$ cat src/rtl/uart_pkg.sv
// Shared constants and FSM state type for the UART receiver and the matching transmitter.
package uart_pkg;

    localparam int OVERSAMPLE = 16;
    localparam int DATA_BITS  = 8;
    localparam int MID_TICK   = 8;

    typedef enum logic [2:0] {
        WAIT_HIGH,
        IDLE,
        START,
        DATA,
        STOP
    } rx_state_t;

endpackage

$ cat src/rtl/uart_rx_if.sv
// Receiver-side signal bundle: serial line in, byte out with valid/ack handshake and status pulses.
interface uart_rx_if;
    import uart_pkg::*;

    logic                 rx;
    logic [DATA_BITS-1:0] data_out;
    logic                 data_valid;
    logic                 data_ack;
    logic                 framing_error;
    logic                 overrun;
    logic                 busy;

    modport master (
        input  rx,
        input  data_ack,
        output data_out,
        output data_valid,
        output framing_error,
        output overrun,
        output busy
    );

    modport slave (
        output rx,
        output data_ack,
        input  data_out,
        input  data_valid,
        input  framing_error,
        input  overrun,
        input  busy
    );

endinterface

$ cat src/rtl/uart_sample_tick.sv
// Oversampling tick generator: one-cycle tick every DIV clocks, restartable by a synchronous clear.
module uart_sample_tick #(
    parameter int DIV = 27
) (
    input  logic clock,
    input  logic reset_n,
    input  logic i_clear,
    output logic o_tick
);
    localparam int CW = (DIV > 1) ? $clog2(DIV) : 1;
    localparam logic [CW-1:0] LAST = CW'(DIV - 1);

    logic [CW-1:0] r_count;

    always_ff @(posedge clock) begin
        if (!reset_n || i_clear) begin
            r_count <= '0;
        end else if (r_count == LAST) begin
            r_count <= '0;
        end else begin
            r_count <= r_count + 1'b1;
        end
    end

    assign o_tick = (r_count == LAST);

endmodule

$ cat src/rtl/uart_rx.sv
// 8N1 UART receiver with 16x oversampling, one-deep output register, framing-error and overrun pulses.
module uart_rx
    import uart_pkg::*;
#(
    parameter int clockfreq = 50000000,
    parameter int boudrate  = 115200
) (
    input  logic      clock,
    input  logic      reset_n,
    uart_rx_if.master bus
);
    localparam int DIV   = clockfreq / (boudrate * OVERSAMPLE);
    localparam int SUB_W = $clog2(OVERSAMPLE);
    localparam int BIT_W = $clog2(DATA_BITS);
    localparam logic [SUB_W-1:0] SUB_MID  = SUB_W'(MID_TICK - 1);
    localparam logic [SUB_W-1:0] SUB_LAST = SUB_W'(OVERSAMPLE - 1);
    localparam logic [BIT_W-1:0] BIT_LAST = BIT_W'(DATA_BITS - 1);

    logic [1:0]           r_sync;
    rx_state_t            r_state, w_state_next;
    logic [SUB_W-1:0]     r_sub, w_sub_next;
    logic [BIT_W-1:0]     r_bit, w_bit_next;
    logic [DATA_BITS-1:0] r_shift, w_shift_next;
    logic [DATA_BITS-1:0] r_data, w_data_next;
    logic                 r_valid, w_valid_next;
    logic                 r_fe, w_fe_next;
    logic                 r_ovr, w_ovr_next;
    logic                 w_rx_s;
    logic                 w_tick;
    logic                 w_tick_clear;

    assign w_rx_s       = r_sync[1];
    // Holding the divider in reset while idle aligns every sample point to the detected start edge.
    assign w_tick_clear = (r_state == IDLE) || (r_state == WAIT_HIGH);

    uart_sample_tick #(
        .DIV(DIV)
    ) u_tick (
        .clock  (clock),
        .reset_n(reset_n),
        .i_clear(w_tick_clear),
        .o_tick (w_tick)
    );

    always_comb begin
        w_state_next = r_state;
        w_sub_next   = r_sub;
        w_bit_next   = r_bit;
        w_shift_next = r_shift;
        w_data_next  = r_data;
        w_valid_next = r_valid && !bus.data_ack;
        w_fe_next    = 1'b0;
        w_ovr_next   = 1'b0;
        case (r_state)
            WAIT_HIGH: begin
                if (w_rx_s) w_state_next = IDLE;
            end
            IDLE: begin
                if (!w_rx_s) begin
                    w_state_next = START;
                    w_sub_next   = '0;
                end
            end
            START: begin
                if (w_tick) begin
                    if (r_sub == SUB_MID) begin
                        w_sub_next = '0;
                        if (!w_rx_s) begin
                            w_state_next = DATA;
                            w_bit_next   = '0;
                        end else begin
                            w_state_next = IDLE;
                        end
                    end else begin
                        w_sub_next = r_sub + 1'b1;
                    end
                end
            end
            DATA: begin
                if (w_tick) begin
                    if (r_sub == SUB_LAST) begin
                        w_sub_next   = '0;
                        w_shift_next = {w_rx_s, r_shift[DATA_BITS-1:1]};
                        if (r_bit == BIT_LAST) w_state_next = STOP;
                        else                   w_bit_next   = r_bit + 1'b1;
                    end else begin
                        w_sub_next = r_sub + 1'b1;
                    end
                end
            end
            STOP: begin
                if (w_tick) begin
                    if (r_sub == SUB_LAST) begin
                        w_sub_next = '0;
                        if (w_rx_s) begin
                            // Return straight to IDLE mid stop bit so back-to-back frames are caught.
                            w_data_next  = r_shift;
                            w_valid_next = 1'b1;
                            w_ovr_next   = r_valid && !bus.data_ack;
                            w_state_next = IDLE;
                        end else begin
                            w_fe_next    = 1'b1;
                            w_state_next = WAIT_HIGH;
                        end
                    end else begin
                        w_sub_next = r_sub + 1'b1;
                    end
                end
            end
            default: w_state_next = WAIT_HIGH;
        endcase
    end

    always_ff @(posedge clock) begin
        if (!reset_n) begin
            r_sync  <= 2'b11;
            r_state <= WAIT_HIGH;
            r_sub   <= '0;
            r_bit   <= '0;
            r_shift <= '0;
            r_data  <= '0;
            r_valid <= 1'b0;
            r_fe    <= 1'b0;
            r_ovr   <= 1'b0;
        end else begin
            r_sync  <= {r_sync[0], bus.rx};
            r_state <= w_state_next;
            r_sub   <= w_sub_next;
            r_bit   <= w_bit_next;
            r_shift <= w_shift_next;
            r_data  <= w_data_next;
            r_valid <= w_valid_next;
            r_fe    <= w_fe_next;
            r_ovr   <= w_ovr_next;
        end
    end

    assign bus.data_out      = r_data;
    assign bus.data_valid    = r_valid;
    assign bus.framing_error = r_fe;
    assign bus.overrun       = r_ovr;
    assign bus.busy          = (r_state == START) || (r_state == DATA) || (r_state == STOP);

endmodule

$ cat src/flat_wrapper.sv
// flat-port wrapper written by rule: the top's interface ports become plain ports
module uart_rx_flat import uart_pkg::*;
#(
    parameter int clockfreq = 50000000,
    parameter int boudrate  = 115200
)
  (clock, reset_n, bus_rx, bus_data_ack, bus_data_out, bus_data_valid, bus_framing_error, bus_overrun, bus_busy);
  uart_rx_if bus_i ();
  input  logic clock;
  input  logic reset_n;
  input wire logic [$bits(bus_i.rx)-1:0] bus_rx;
  input wire logic [$bits(bus_i.data_ack)-1:0] bus_data_ack;
  output wire logic [$bits(bus_i.data_out)-1:0] bus_data_out;
  output wire logic [$bits(bus_i.data_valid)-1:0] bus_data_valid;
  output wire logic [$bits(bus_i.framing_error)-1:0] bus_framing_error;
  output wire logic [$bits(bus_i.overrun)-1:0] bus_overrun;
  output wire logic [$bits(bus_i.busy)-1:0] bus_busy;
  assign bus_i.rx = bus_rx;
  assign bus_i.data_ack = bus_data_ack;
  assign bus_data_out = bus_i.data_out;
  assign bus_data_valid = bus_i.data_valid;
  assign bus_framing_error = bus_i.framing_error;
  assign bus_overrun = bus_i.overrun;
  assign bus_busy = bus_i.busy;
  uart_rx #(.clockfreq(clockfreq), .boudrate(boudrate)) u_core (.clock(clock), .reset_n(reset_n), .bus(bus_i));
endmodule
$ cat config.mk
export PLATFORM = asap7
export DESIGN_NAME = uart_rx_flat
export DESIGN_NICKNAME = d
export VERILOG_FILES = /design/src/rtl/uart_pkg.sv /design/src/rtl/uart_rx_if.sv /design/src/rtl/uart_sample_tick.sv /design/src/rtl/uart_rx.sv /design/src/flat_wrapper.sv
export SDC_FILE = /design/constraint.sdc
export NUM_CORES = 1
export LEC_CHECK = 0
export ABC_CLOCK_PERIOD_IN_PS = 270
export BUFFER_PORTS_ARGS = -buffer_cell BUFx2_ASAP7_75t_R
export CORE_MARGIN = 1
export CORE_UTILIZATION = 53
export CORNER = TC
export CTS_CLUSTER_DIAMETER = 15
export DETAILED_ROUTE_END_ITERATION = 8
export GPL_ROUTABILITY_DRIVEN = 1
export GPL_TIMING_DRIVEN = 0
export MAX_ROUTING_LAYER = M5
export PLACE_DENSITY = 0.77
export REMOVE_ABC_BUFFERS = 1
export SLEW_MARGIN = 20
export SYNTH_ARGS = -nofsm -noshare
export SYNTH_HDL_FRONTEND = slang
export SYNTH_SLANG_ARGS = --single-unit
export TNS_END_PERCENT = 30
$ cat constraint.sdc
# times in ps, capacitances in fF
create_clock -name clock -period 270 [get_ports clock]
set_input_delay 0 -clock clock [delete_from_list [all_inputs] [get_ports clock]]
set_output_delay 0 -clock clock [all_outputs]
set_load 0.5 [all_outputs]
### Word level (Yosys, flattened, before mapping)

Cells that the tools add are included.

* word-level logic and storage cells: 82
* bits in registers: 36

* muxes and demuxes: 30
* add/sub/neg operators: 3
* reductions and logical operators: 19
* equality and inequality tests: 20

Operators with widths (number)
* $mux 3: 15
* $mux 4: 5
* $pmux 3 s5: 1
* $ne 2x1->1 const B: 6
* $ne 2x2->1 const B: 6
* $pmux 4 s3: 1
* $reduce_and 4->1: 3
* $reduce_and 9->1: 1
* $reduce_and 7->1: 1
* $eq 3x2->1 const B: 2
* $eq 3x3->1 const B: 2
* $mux 1: 6
* $pmux 3 s2: 1
* $add 5x1->5 const B: 1
* $eq 5x5->1 const B: 1
* $reduce_and 5->1: 1
* $add 4x1->4 const B: 1
* $eq 4x3->1 const B: 1
* $eq 4x4->1 const B: 1
* $logic_or 1x1->1: 4
* $reduce_or 2->1: 2
* $add 3x1->3 const B: 1
* $eq 3x1->1 const B: 1
* $logic_not 3->1: 1
* other kinds (6): 7

### Logic depth before layout (Yosys ltp)

Gate-level depths: netlist (run 1).

* depth in word-level cells: 6
* mapped depth: 8
* depth with buffers taken out: 5

### Modules after synthesis

From an unflattened synthesis (run 1), not the netlist that was laid out.

* cell total of the unflattened synthesis: 211
* area total of the unflattened synthesis: 26.856 µm²

By module, submodules not included
* uart_rx: area each 23.255 µm², cells each 184, sequential area each 9.040 µm², instances 1
* uart_sample_tick: area each 3.601 µm², cells each 27, sequential area each 1.458 µm², instances 1

### Worst setup path after synthesis (run 1)

Ideal clock, no wire load.

* kind: flip-flop to flip-flop
* start: reg u_core.u_tick.r_count[0]
* end: reg u_core.r_data[7] (netlist: u_core.bus.data_out[7])
* library setup time: 20.1 ps
* stages on the path, launching flop included: 8
* arrival: 249.6 ps
* path buffers: 2
* setup slack: 0.3 ps
* cells stage by stage: DFFHQNx1 -> INVx2 -> OR5x1 -> OR4x1 -> BUFx6f -> BUFx12f -> NAND2x1 -> OA211x2

* longest elaborated chain between the ends: 2

Ends and longest elaborated chain
* start, declared: line uart_sample_tick.sv:13 `logic [CW-1:0] r_count;`
* start signal, assigned: line uart_sample_tick.sv:21 `r_count <= r_count + 1'b1;`
* $eq 5x5->1: line uart_sample_tick.sv:25 `assign o_tick = (r_count == LAST);`
* $reduce_and 4->1 (no line)
* end signal, assigned: line uart_rx.sv:131 `r_data <= w_data_next;`
* end, declared: line uart_rx.sv:24 `logic [DATA_BITS-1:0] r_data, w_data_next;`

No other way between the ends.
A chain may end at the register's enable or synchronous reset.

### Worst setup path in the final report (run 1)

* start: reg u_core.r_sub[1]
* end: reg u_core.r_state[1]

* longest elaborated chain between the ends: 3
* elaborated cells on any way between the ends: 6

Ends and longest elaborated chain
* start, declared: line uart_rx.sv:21 `logic [SUB_W-1:0] r_sub, w_sub_next;`
* start signal, assigned: line uart_rx.sv:128 `r_sub <= w_sub_next;`
* $eq 4x4->1 / $eq 4x3->1 (equally long branches): line uart_rx.sv:81, uart_rx.sv:93, uart_rx.sv:66
* $ne 2x1->1 (no line)
* $reduce_and 9->1 (no line) *
* end signal, assigned: line uart_rx.sv:127 `r_state <= w_state_next;`
* end, declared: line uart_rx.sv:20 `rx_state_t r_state, w_state_next;`

Mark *: on every way between the ends. The rest lies on a longest branch, timed or not.

==> metrics.md, run 1 <==
| Metric | Value |
|---|---|
| Min-Delay Path Class | in -> reg |
| Drt pass-1 iters | 2 |
| Outcome | finished clean |
| First-pass GRT wire length | 667 microns |
| Fraction of layout cells with a size suffix above 1 | 40.0% |
| Worst skew pair latency | 53 ps |
| Yosys synthesis warning count | 1 |
| Kind of critical path | reg -> reg |
| Via density | roughly 6.0 |
| Synth-to-layout area growth | 15.6% |
| Post-synth ARST share | 0% |
| Cells after synthesis | 204 |
| Post-synth top area share | 40.6% |
| Fin util | 64.1% |
| Worst-margin pin slew | 125 ps |
| Critical Path Source | u_core.r_sub[1]$_SDFFE_PN0P_ |
| Synth Cell Area | 25.9 sq um |
| WL M3 | 189 microns |
| Fin crit share | approximately 100% |
| Data arrival, critical path | 306 ps |
| Vias in the first global route | 1592 |
| Layout Skew | 5.72 ps |
| Port-buffer cells | 15 |
| Leakage | approximately 0.030 uW |
| Critical path buffer and inverter count | 0 |
| Worst path cell trace | OR4x1 -> AND4x1 -> OR4x1 -> OR5x1 -> OAI21x1 |
| Crit path max-delay cell type | DFFHQNx1 |
| Dominant synthesized flop cell | DFFHQNx1 |
| Hold Fails Final Rpt | 0 |
| Final worst slack | 2.00 ps |
| Data required, critical path | 308 ps |
| Reg2reg setup slack | 2 ps |
| Max Freq | 3730 MHz |
| H-Tree Depth | 2 |
| R2r endpoint | u_core.r_state[1]$_SDFFE_PN0P_ |
| WP depth | 5 |
| Die width | 8.99 microns |
| Initial Util | between 50% and 60% |
| ANT cells | 0 |
| Largest net degree at the start of global routing | 36 |
| PwrDens | 13600 nW/um^2 |
| Count leader, synth | DFFHQNx1 |
| Reg2Reg Depth | 5 |
| Peak supply drop | ~2.9 mV |
| RSZ-0062 raised after global routing | true |
| Placed cell count | between 200 and 300 |
| Critical Path Most Common Cell | OR4x1 |
| Dominant cells by area after synthesis | DFFHQNx1 (41%), NAND2x1 (9.1%), OA211x2 (8.1%), INVx1 (5.1%), AND3x1 (3.4%) |
| Core Rows | 25 |
| Crit end category | flop |
| M4 wire length | 24 microns |
| GPL Wtd Cong | 0.514 |
| Longest Clk Path Bufs | 2 |
| Nets | 238 |
| CTS sink count | 36 |
| Number of routed nets with antenna violations | 0 |
| Post-Layout Cell Count | 285 |
| Gr usage total | 8.45% |
| Avg Cell Area, Syn | 0.127 sq um |
| Final setup violating endpoints | 0 |
| Reg-to-reg startpoint | u_core.r_sub[1]$_SDFFE_PN0P_ |
| Drt wl/cell | 1.36 microns |
| Max incr delay on CP | 71 ps |
| Cell class contributing the biggest share of worst-path delay | simple AND/OR/NAND/NOR gates |
| DRT iter0 DRCs | 43 |
| Crit Path Max Fanout | 5 |
| HPWL after DPL | 253 microns |
| Core ar. | 46.7 sq um |
| Max_cap viols | 0 |
| Total power | 406 uW |
| TritonCTS clock tree | done |
| Clock transition at path regs | 36 ps |
| IO Count | 16 |
| Dpl ws | -38.1 ps |
| Routed WL | 387 microns |
| Rel. slew slack | 61.0% |
| Cell taking the most area after synthesis | DFFHQNx1 |
| Uppermost layer routed | M5 |
| Critical Path Sink | u_core.r_state[1]$_SDFFE_PN0P_ |
| DRT M2 WL | 162 microns |
| Die area | 80.7 sq um |
| Die height | 8.99 microns |
| CTS Buf Count | 5 |
| Sequential fraction of the synthesis area | 40.6% |
| Synth cell types | 31 |
| Pins Over Slew Limit | 0 |
| Final min period | 268 ps |
| Root buf cell | BUFx2 |
| DRC viols | 0 |
| Total congestion overflow | 0 |
| Yosys reg bits | 36 |
| Commonest cells in the synthesized netlist | DFFHQNx1 (36), INVx1 (30), NAND2x1 (27) |
| Worst setup SP type | flop |
| Vias after detailed routing | 1706 |
==> where the power goes <==
part / total, uW / switching [uW] / leakage [uW] / internal [uW]
sequential: 182 / 14.1 / 0.00810 / 168
combinational: 104 / 53.1 / 0.0204 / 51.4
clock: 120 / 53.9 / 0.00126 / 65.8
==> cells in the final DEF (no fill, tap or decap), types with 2 or more instances in the layout <==
cell type  netlist  final
AND3x1          10      9
OR5x1            3      3
AOI21x1          3      3
AND2x2           6      6
INVx2            3      3
OR2x2            4      4
AO21x1           3      3
AO32x1           2      2
NOR2x1           7      7
AND4x1           6      6
BUFx3            1     11
XOR2x2           4      4
OAI21x1          6      6
OR4x1            5      4
OA21x2           7      7
AND3x2           1      2
DFFHQNx1        36     32
BUFx2            5     28
NAND2x1         27     27
OR3x1            5      5
OA211x2         18     18
AO22x1           2      2
INVx1           30     30
DFFHQNx2         0      4
==> cell families (layout without fill, tap and decap cells) <==
| logic type | Yosys count | in the layout | share of synthesized area [%] |
|---|---|---|---|
| and+or+nand+nor | 77 | 77 | 27.9 |
| AOI/OAI and AO/OA | 41 | 41 | 17.9 |
| DFF | 36 | 36 | 40.6 |
| buffers and inverters | 46 | 77 | 11.2 |
| xor gates and xnor gates | 4 | 4 | 2.48 |
==> routing by layer <==
metal,up-vias,track usage (%)
M4,14,2.73
M5,0,2.20
M2,899,14.0
M3,51,12.6
M6,0,-
M1,742,-
M7,-,-
==> area by class of cell <==
type                       count  area, sq um
sequential                    36         10.6
clock buffer                   8        0.991
multi-input combinational    122         12.5
fill                         248         16.8
tap                           50         1.46
inverter                      35         1.68
timing repair buffer          34         2.71
==> sequential cells by signal (all words and copies together) (netlist names) <==
name / count
u_core.bus.data_out: 8
u_core.bus.data_valid: 1
u_core.bus.framing_error: 1
u_core.bus.overrun: 1
u_core.r_bit: 3
u_core.r_shift: 8
u_core.r_state: 3
u_core.r_sub: 4
u_core.r_sync: 2
u_core.u_tick.r_count: 5
==> worst min-delay path by stage <==
stage               cells after the start          from  slack [ps]                               end
floorplan                               1       reset_n          -5       u_core.r_sync[1]$_SDFF_PN1_
global placement                        2        bus_rx          26       u_core.r_sync[0]$_SDFF_PN1_
detailed placement                      2        bus_rx          26       u_core.r_sync[0]$_SDFF_PN1_
CTS                                     5  bus_data_ack           4  u_core.bus.data_valid$_SDFF_PN0_
global route                            5  bus_data_ack           3  u_core.bus.data_valid$_SDFF_PN0_
finish                                  5  bus_data_ack           5  u_core.bus.data_valid$_SDFF_PN0_
==> stage by stage <==
step | hold slack [ps] | setup TNS [ps] | instance area (sq um)
2_1_floorplan | -5.29 | -147 | 24.7
3_3_place_gp | 26.4 | -513 | 27.2
3_5_place_dp | 26.5 | -533 | 27.2
4_1_cts | 4.05 | -3.22 | 28.9
5_1_grt | 2.59 | -3.07 | 29.9
6_report | 4.89 | 0 | 29.9
==> worst min-delay path, stage by stage <==
cell,delay [ps]
BUFx2,13
BUFx2,15
BUFx2,16
NOR2x1,9
OA21x2,23
==> timing repair <==
action,in CTS,in global routing
hold buffers,7,0
setup buffers,1,11
endpoints found under the setup margin,21,14
gates resized for setup,6,0
pin swaps,3,3
hold endpoints to repair,4,0
No activity file was read; power rests on OpenSTA's default activity.
==> inputs of run 2 (changes only) <==
--- a/config.mk
+++ b/config.mk
@@ -6,15 +6,16 @@
 export NUM_CORES = 1
 export LEC_CHECK = 0
+export ABC_AREA = 1
 export ABC_CLOCK_PERIOD_IN_PS = 270
 export BUFFER_PORTS_ARGS = -buffer_cell BUFx2_ASAP7_75t_R
 export CORE_MARGIN = 1
-export CORE_UTILIZATION = 53
+export CORE_UTILIZATION = 54
 export CORNER = TC
 export CTS_CLUSTER_DIAMETER = 15
 export DETAILED_ROUTE_END_ITERATION = 8
-export GPL_ROUTABILITY_DRIVEN = 1
+export GPL_ROUTABILITY_DRIVEN = 0
 export GPL_TIMING_DRIVEN = 0
 export MAX_ROUTING_LAYER = M5
-export PLACE_DENSITY = 0.77
+export PLACE_DENSITY = 0.78
 export REMOVE_ABC_BUFFERS = 1
 export SLEW_MARGIN = 20
==> constraint.sdc (replaced) <==
# times in ps, capacitances in fF
create_clock -name clock -period 270 [get_ports clock]
set_input_delay 54 -clock clock [delete_from_list [all_inputs] [get_ports clock]]
set_output_delay 54 -clock clock [all_outputs]
set_load 0.5 [all_outputs]
==> metrics.md, run 2 <==
| Metric | Value |
|---|---|
| Outcome | finished clean |
| Critical Path Source | u_core.r_state[1]$_SDFFE_PN0P_ |
| Cells after synthesis | 243 (+19%) |
| Die area | 88.6 sq um (+9.7%) |
| Largest net degree at the start of global routing | 21 (-42%) |
| Pins Over Slew Limit | 0 (unchanged) |
| IO Count | 16 (unchanged) |
| Worst skew pair latency | 53 ps (about the same) |
| Dominant synthesized flop cell | DFFHQNx1 |
| Crit Path Max Fanout | 8 (+3) |
| Worst-case hold slack | 18.5 ps (+13.6 ps) |
| Clock transition at path regs | 34 ps (-2 ps) |
| Yosys synthesis warning count | 1 (unchanged) |
| Data required, critical path | 311 ps (+2 ps) |
| Vias after detailed routing | 1933 (+13%) |
| Main combinational cell family by area after synthesis | simple AND/OR/NAND/NOR gates |
| Max Freq | 3760 MHz (+0.64%) |
| DRC viols | 0 (unchanged) |
| Root buf cell | BUFx2 |
| ANT cells | 0 (unchanged) |
| Count leader, synth | DFFHQNx1 |
| Nets | 277 (+16%) |
| Post-synthesis xor/xnor area fraction | 1.08% (-1.4 points) |
| Peak supply drop | 3.38 mV (+18%) |
| Cell taking the most area after synthesis | DFFHQNx1 |
| Crit end category | flop |
| Core ar. | 53.5 sq um (+15%) |
| CTS Buf Count | 5 (unchanged) |
| Final min period | 266 ps (-1.69 ps) |
| Compound-Gate Fraction of Synth Area | 21.1% (+3.2 points) |
| TritonCTS clock tree | done |
| Drt wl/cell | 1.41 microns (+3.7%) |
| Leakage | 0.0329 uW (+11%) |
| Avg Cell Area, Syn | 0.122 sq um (-3.7%) |
| Initial Util | 55.4% (about the same) |
| Longest Clk Path Bufs | 2 (unchanged) |
| First-pass GRT wire length | 740 microns (+11%) |
| Final setup violating endpoints | 0 (unchanged) |
| Filler Cell Count | 299 (+21%) |
| Multi-input gate area | 16.8 sq um (+35%) |
| Rel. slew slack | 25.3% (-36 points) |
| Total congestion overflow | 0 (unchanged) |
| Seq pwr share | 38.2% (-6.6 points) |
| Vias in the first global route | 1759 (+10%) |
| Commonest non-fill, non-tap cell in the layout | INVx1 |
| Reg-to-reg startpoint | u_core.r_state[1]$_SDFFE_PN0P_ |
| H-Tree Depth | 2 (unchanged) |
| DRT iter0 DRCs | 35 (-19%) |
| Routed WL | 462 microns (+19%) |
| RSZ-0062 raised after global routing | true |
| Internal Pwr Total | 293 uW (+2.7%) |
| Die width | 9.41 microns (+4.8%) |
| Fin crit share | 98.6% (-0.63 points) |
| Core Rows | 27 (+8.0%) |
| Post-synth ARST share | 0% (unchanged) |
| Hold Fails Final Rpt | 0 (unchanged) |
| Min-Delay Path Class | in -> reg |
| Synth cell types | 29 (-6.5%) |
| Sequential Area | 10.5 sq um (-0.14%) |
| Switch Pwr | 195 uW (+61%) |
| Post-synth top area share | 35.4% (-5.2 points) |
| Dominant cells by area after synthesis | DFFHQNx1 (35%), NOR2x1 (9.7%), AOI21x1 (7.9%), NAND2x1 (7.1%), OA21x2 (6.5%) |
| Adder-cell share of the synthesized area | 0% (unchanged) |
| CTS sink count | 36 (unchanged) |
| Switching share of power | 40.0% (+10 points) |
| PwrDens | 14200 nW/um^2 (+4.6%) |
| Clock network fraction of design power | 19.0% (-10 points) |
| Sequential fraction of the synthesis area | 35.4% (-5.2 points) |
| Number of routed nets with antenna violations | 0 (unchanged) |
| Hold buffers post-CTS | 0 (-7) |
| Total Neg Setup Slack | 0 ps (unchanged) |
| Kind of critical path | reg -> reg |
| Synth-to-layout area growth | 15.6% (about the same) |
| Max_cap viols | 0 (unchanged) |
| Critical Path Sink | u_core.r_shift[0]$_SDFFE_PN0P_ |
| HPWL after DPL | 313 microns (+24%) |
| Reg2Reg Depth | 6 (+1) |
| R2r endpoint | u_core.r_shift[0]$_SDFFE_PN0P_ |
| Die height | 9.41 microns (+4.8%) |
| Most frequent cells in the layout | INVx1 (35), DFFHQNx1 (33), NOR2x1 (31) |
| Fraction of layout cells with a size suffix above 1 | 31.8% (-8.2 points) |
| Simple-gate share of the synthesized area | 32.6% (+4.7 points) |
| Gr usage total | 8.48% (+0.030 points) |
| Fin util | 64.1% (about the same) |
| Synth Cell Area | 29.7 sq um (+15%) |
| Commonest cells in the synthesized netlist | DFFHQNx1 (36), INVx1 (35), NOR2x1 (33) |
| Combinational Power Share | 42.8% (+17 points) |
| Worst setup SP type | flop |
| Worst-margin pin slew | 239 ps (+114 ps) |
| Yosys reg bits | 36 (unchanged) |
| Data arrival, critical path | 307 ps (about the same) |
| Via density | 5.89 (-1.5%) |
| Layout Skew | 4.83 ps (-0.892 ps) |
| Port-buffer cells | 15 (unchanged) |
| Reg2reg setup slack | 4 ps (+2 ps) |
| Drt pass-1 iters | 2 (unchanged) |
## run 2: cell types whose count changed in the layout (fill, tap and decap cells not counted), sizes merged, moves of 4 or more
cell	delta
AND4	-6
AO21	+4
AOI21	+17
BUF	-5
INV	+8
NAND3	+8
NOR2	+29
OA21	+12
OA211	-18
OR4	-4
XOR2	-4
## run 2: cells by family (layout without fill, tap and decap cells)
family,Yosys count,in the layout
AO/OA/AOI/OAI,57,57
buffers and inverters,50,80
flip-flops,36,36
XOR/XNOR,2,2
AND/OR/NAND/NOR,98,99
## run 2: worst min path at each step
| stage | startpoint | to | slack [ps] | depth (start not counted) |
|---|---|---|---|---|
| after detailed placement | u_core.r_sync[0]$_SDFF_PN1_ | u_core.r_sync[1]$_SDFF_PN1_ | 46 | 1 |
| after floorplan | u_core.r_sync[0]$_SDFF_PN1_ | u_core.r_sync[1]$_SDFF_PN1_ | 45 | 1 |
| final | bus_rx | u_core.r_sync[0]$_SDFF_PN1_ | 19 | 2 |
| after global placement | u_core.r_sync[0]$_SDFF_PN1_ | u_core.r_sync[1]$_SDFF_PN1_ | 46 | 1 |
| after global routing | bus_rx | u_core.r_sync[0]$_SDFF_PN1_ | 13 | 2 |
| after CTS | bus_rx | u_core.r_sync[0]$_SDFF_PN1_ | 16 | 2 |
## run 2: layout make-up
cell class              instances  area share, %
multi-input cells             158           49.1
flip-flops and latches         36           30.7
repair buffers                 30           7.73
inverters                      42           5.78
well taps                      54           4.59
clock buffers                   7           1.87
clock inverters                 1          0.212
## run 2: repair_timing
action | in CTS | in global routing
pin swaps | 1 | 8
cloned | 0 | 1
setup buffers | 0 | 15
endpoints found under the setup margin | 26 | 24
resized for setup | 4 | 8
## run 2: metrics by stage
step	instances	total power (uW)	setup slack, ps	instance area [sq um]
finish	328	488	3.70	34.3
global route	328	504	-4.37	34.3
CTS	312	450	-18.8	32.2
detailed placement	304	362	-27.5	31.4
global placement	304	360	-25.9	31.4
floorplan	235	343	-4.00	28.7
## run 2: critical path: stages, from the launching register on
cell and delay, ps:
DFFHQNx2 86, BUFx3 32, NOR2x2 19, NAND2x2 16, OR3x2 55, AOI21x1 18
OA21x2 27
## run 2: routing by layer
layer | GRT usage (%) | vias to the layer above | wire length, microns
M1 | - | 831 | -
M2 | 14.2 | 1038 | 191
M3 | 12.9 | 51 | 234
M4 | 2.24 | 13 | 24
M5 | 2.34 | 0 | 11
M6 | - | 0 | 0
M7 | - | - | 0
## run 2: power groups by stage
stage,Sequential (uW),Clock (uW),Combinational [uW]
after floorplan,194,0,149
after global placement,196,0,164
after detailed placement,196,0,166
after CTS,190,94.6,166
after global routing,187,98.2,218
final,187,92.5,209
==> inputs of run 3 (changes only) <==
ABC_CLOCK_PERIOD_IN_PS = 225   (was 270)
clock period = 225 ps   (was 270 ps; I/O delays follow)
==> metrics.md, run 3 (same netlist as run 2, synthesis figures left out) <==
| Metric | Value |
|---|---|
| Outcome | finished, violations left |
| Failing checks | setup timing |
| Worst path cell trace | NAND2x2 -> NOR2x2 -> NOR2x2 -> OA21x2 -> NOR2x2 -> INVx3 -> NAND2x1 -> AOI21x1 |
| IO Count | 16 (unchanged) |
| Design area | 35.3 sq um (+3.0%) |
| Final worst slack | -25.5 ps (-29.2 ps) |
| Max Freq | 3990 MHz (+6.3%) |
| Critical Path Sink | u_core.r_sub[2]$_SDFFE_PN0P_ |
| Layout Skew | 5.22 ps (+0.389 ps) |
| Drt pass-1 iters | 2 (unchanged) |
| PwrDens | 17100 nW/um^2 (+20%) |
| Number of routed nets with antenna violations | 0 (unchanged) |
| R2r endpoint | u_core.r_sub[2]$_SDFFE_PN0P_ |
| CTS sink count | 36 (unchanged) |
| Crit Path Max Fanout | 6 (-2) |
| ANT cells | 0 (unchanged) |
| DRC viols | 0 (unchanged) |
| Placed cell area | 31.4 sq um (unchanged) |
| Critical Path Most Common Cell | NOR2x2 |
| Peak supply drop | 3.64 mV (+7.7%) |
| Total congestion overflow | 0 (unchanged) |
| Most frequent cells in the layout | INVx1 (33), DFFHQNx1 (32), NOR2x1 (28) |
| RSZ-0062 raised after global routing | true |
| Drt wl/cell | 1.39 microns (-1.5%) |
| Port-buffer cells | 15 (unchanged) |
| First-pass GRT wire length | 792 microns (+7.0%) |
| Die width | 9.41 microns (unchanged) |
| Leakage | 0.0347 uW (+5.5%) |
| Via density | 5.87 (-0.37%) |
| Total power | 603 uW (+24%) |
| M4 wire length | 28 microns (+17%) |
| Crit path max-delay cell type | DFFHQNx2 |
| H-Tree Depth | 2 (unchanged) |
| Hold buffers post-CTS | 0 (unchanged) |
| Kind of critical path | reg -> reg |
| Pins Over Slew Limit | 0 (unchanged) |
| Data arrival, critical path | 289 ps (-18 ps) |
| Reg2reg setup slack | -26 ps (-29 ps) |
| Core ar. | 53.5 sq um (unchanged) |
| Data required, critical path | 263 ps (-47 ps) |
| Die height | 9.41 microns (unchanged) |
| Vias in the first global route | 1883 (+7.0%) |
| Worst-margin pin slew | 122 ps (-116 ps) |
| HPWL after DPL | 313 microns (unchanged) |
| Longest Clk Path Bufs | 2 (unchanged) |
| Largest net degree at the start of global routing | 21 (unchanged) |
| DRT M2 WL | 187 microns (-2.1%) |
| Rel. slew slack | 61.7% (+36 points) |
| Synth-to-layout area growth | 19.1% |
| Core Rows | 27 (unchanged) |
| WL M3 | 236 microns (+0.85%) |
| Fraction of layout cells with a size suffix above 1 | 37.0% (+5.3 points) |
| Fin crit share | 111% (+13 points) |
| TritonCTS clock tree | done |
| Routed WL | 465 microns (+0.65%) |
| Final min period | 251 ps (-15.8 ps) |
| Worst setup SP type | flop |
| CTS Buf Count | 5 (unchanged) |
| Min-Delay Path Class | in -> reg |
| DRT iter0 DRCs | 29 (-17%) |
| Gr usage total | 9.08% (+0.61 points) |
| Final setup violating endpoints | 27 (+27) |
| Crit end category | flop |
| Critical Path Source | u_core.r_state[0]$_SDFFE_PN0P_ |
| Dpl ws | -72.5 ps (-45.0 ps) |
| Clock transition at path regs | 35 ps (about the same) |
| Initial Util | 55.4% (unchanged) |
| Commonest non-fill, non-tap cell in the layout | INVx1 |
| Die area | 88.6 sq um (unchanged) |
| Nets | 284 (+2.5%) |
| Reg-to-reg startpoint | u_core.r_state[0]$_SDFFE_PN0P_ |
| Max incr delay on CP | 86 ps (about the same) |
| Total Neg Setup Slack | -490 ps (-490 ps) |
| Vias after detailed routing | 1967 (+1.8%) |
| Worst-case hold slack | 9.13 ps (-9.38 ps) |
| Max_cap viols | 0 (unchanged) |
| Hold Fails Final Rpt | 0 (unchanged) |
| Reg2Reg Depth | 8 (+2) |
| Worst skew pair latency | 53 ps (about the same) |
| Root buf cell | BUFx2 |
[run 3: cell types whose count changed in the layout (fill, tap and decap cells not counted), moves of 2 or more]
cell     change
NOR2x1       -3
NOR2x2       +3
INVx1        -2
NAND2x1      -4
NAND2x2      +4
BUFx3        +8
[run 3: worst min path at each step]
| stage | startpoint | to | cells past startpoint | slack (ps) |
|---|---|---|---|---|
| 2_1_floorplan | reset_n | u_core.r_sync[1]$_SDFF_PN1_ | 1 | 40 |
| 3_3_place_gp | u_core.r_sync[0]$_SDFF_PN1_ | u_core.r_sync[1]$_SDFF_PN1_ | 1 | 46 |
| 3_5_place_dp | u_core.r_sync[0]$_SDFF_PN1_ | u_core.r_sync[1]$_SDFF_PN1_ | 1 | 46 |
| 4_1_cts | bus_rx | u_core.r_sync[0]$_SDFF_PN1_ | 2 | 7 |
| 5_1_grt | bus_rx | u_core.r_sync[0]$_SDFF_PN1_ | 2 | 4 |
| 6_report | bus_rx | u_core.r_sync[0]$_SDFF_PN1_ | 2 | 9 |
[run 3: worst max-delay path: cells and delay by family (launching register included)]
family | cells | cell delay [ps]
and+or+nand+nor | 5 | 96
DFF | 1 | 86
AOI/OAI and AO/OA | 2 | 39
buffers and inverters | 1 | 13
[run 3: area by class of cell]
type	instances	area [sq um]
multi-input cells	158	17.2
clock inverters	1	0.0729
clock buffers	7	0.642
flip-flops and latches	36	10.6
fillers	305	18.2
repair buffers	37	3.21
inverters	42	2.03
well taps	54	1.57
[run 3: repair_timing]
action,4_1_cts,5_1_grt
setup buffers,17,5
resized for setup,22,3
cloned,1,0
pin swaps,21,7
endpoints found under the setup margin,32,34
[run 3: metal layers]
metal	part of all wire [%]	vias up	GRT usage, %
M1	-	845	-
M2	40	1041	14.8
M3	51	68	14.3
M4	6.0	13	2.24
M5	2.8	0	2.48
M6	0	0	-
M7	0	-	-
[run 3: power by group]
part	leakage [uW]	switching (uW)	internal [uW]
Sequential	0.00810	14.8	207
Combinational	0.0259	164	106
Clock	0.000793	63.6	47.3
Total	0.0347	242	361
[run 3: metrics by stage]
stage | std cells | util [%]
global route | 335 | 66.0
detailed placement | 304 | 58.7
floorplan | 235 | -
CTS | 330 | 64.9
global placement | 304 | 58.7
finish | 335 | 66.0
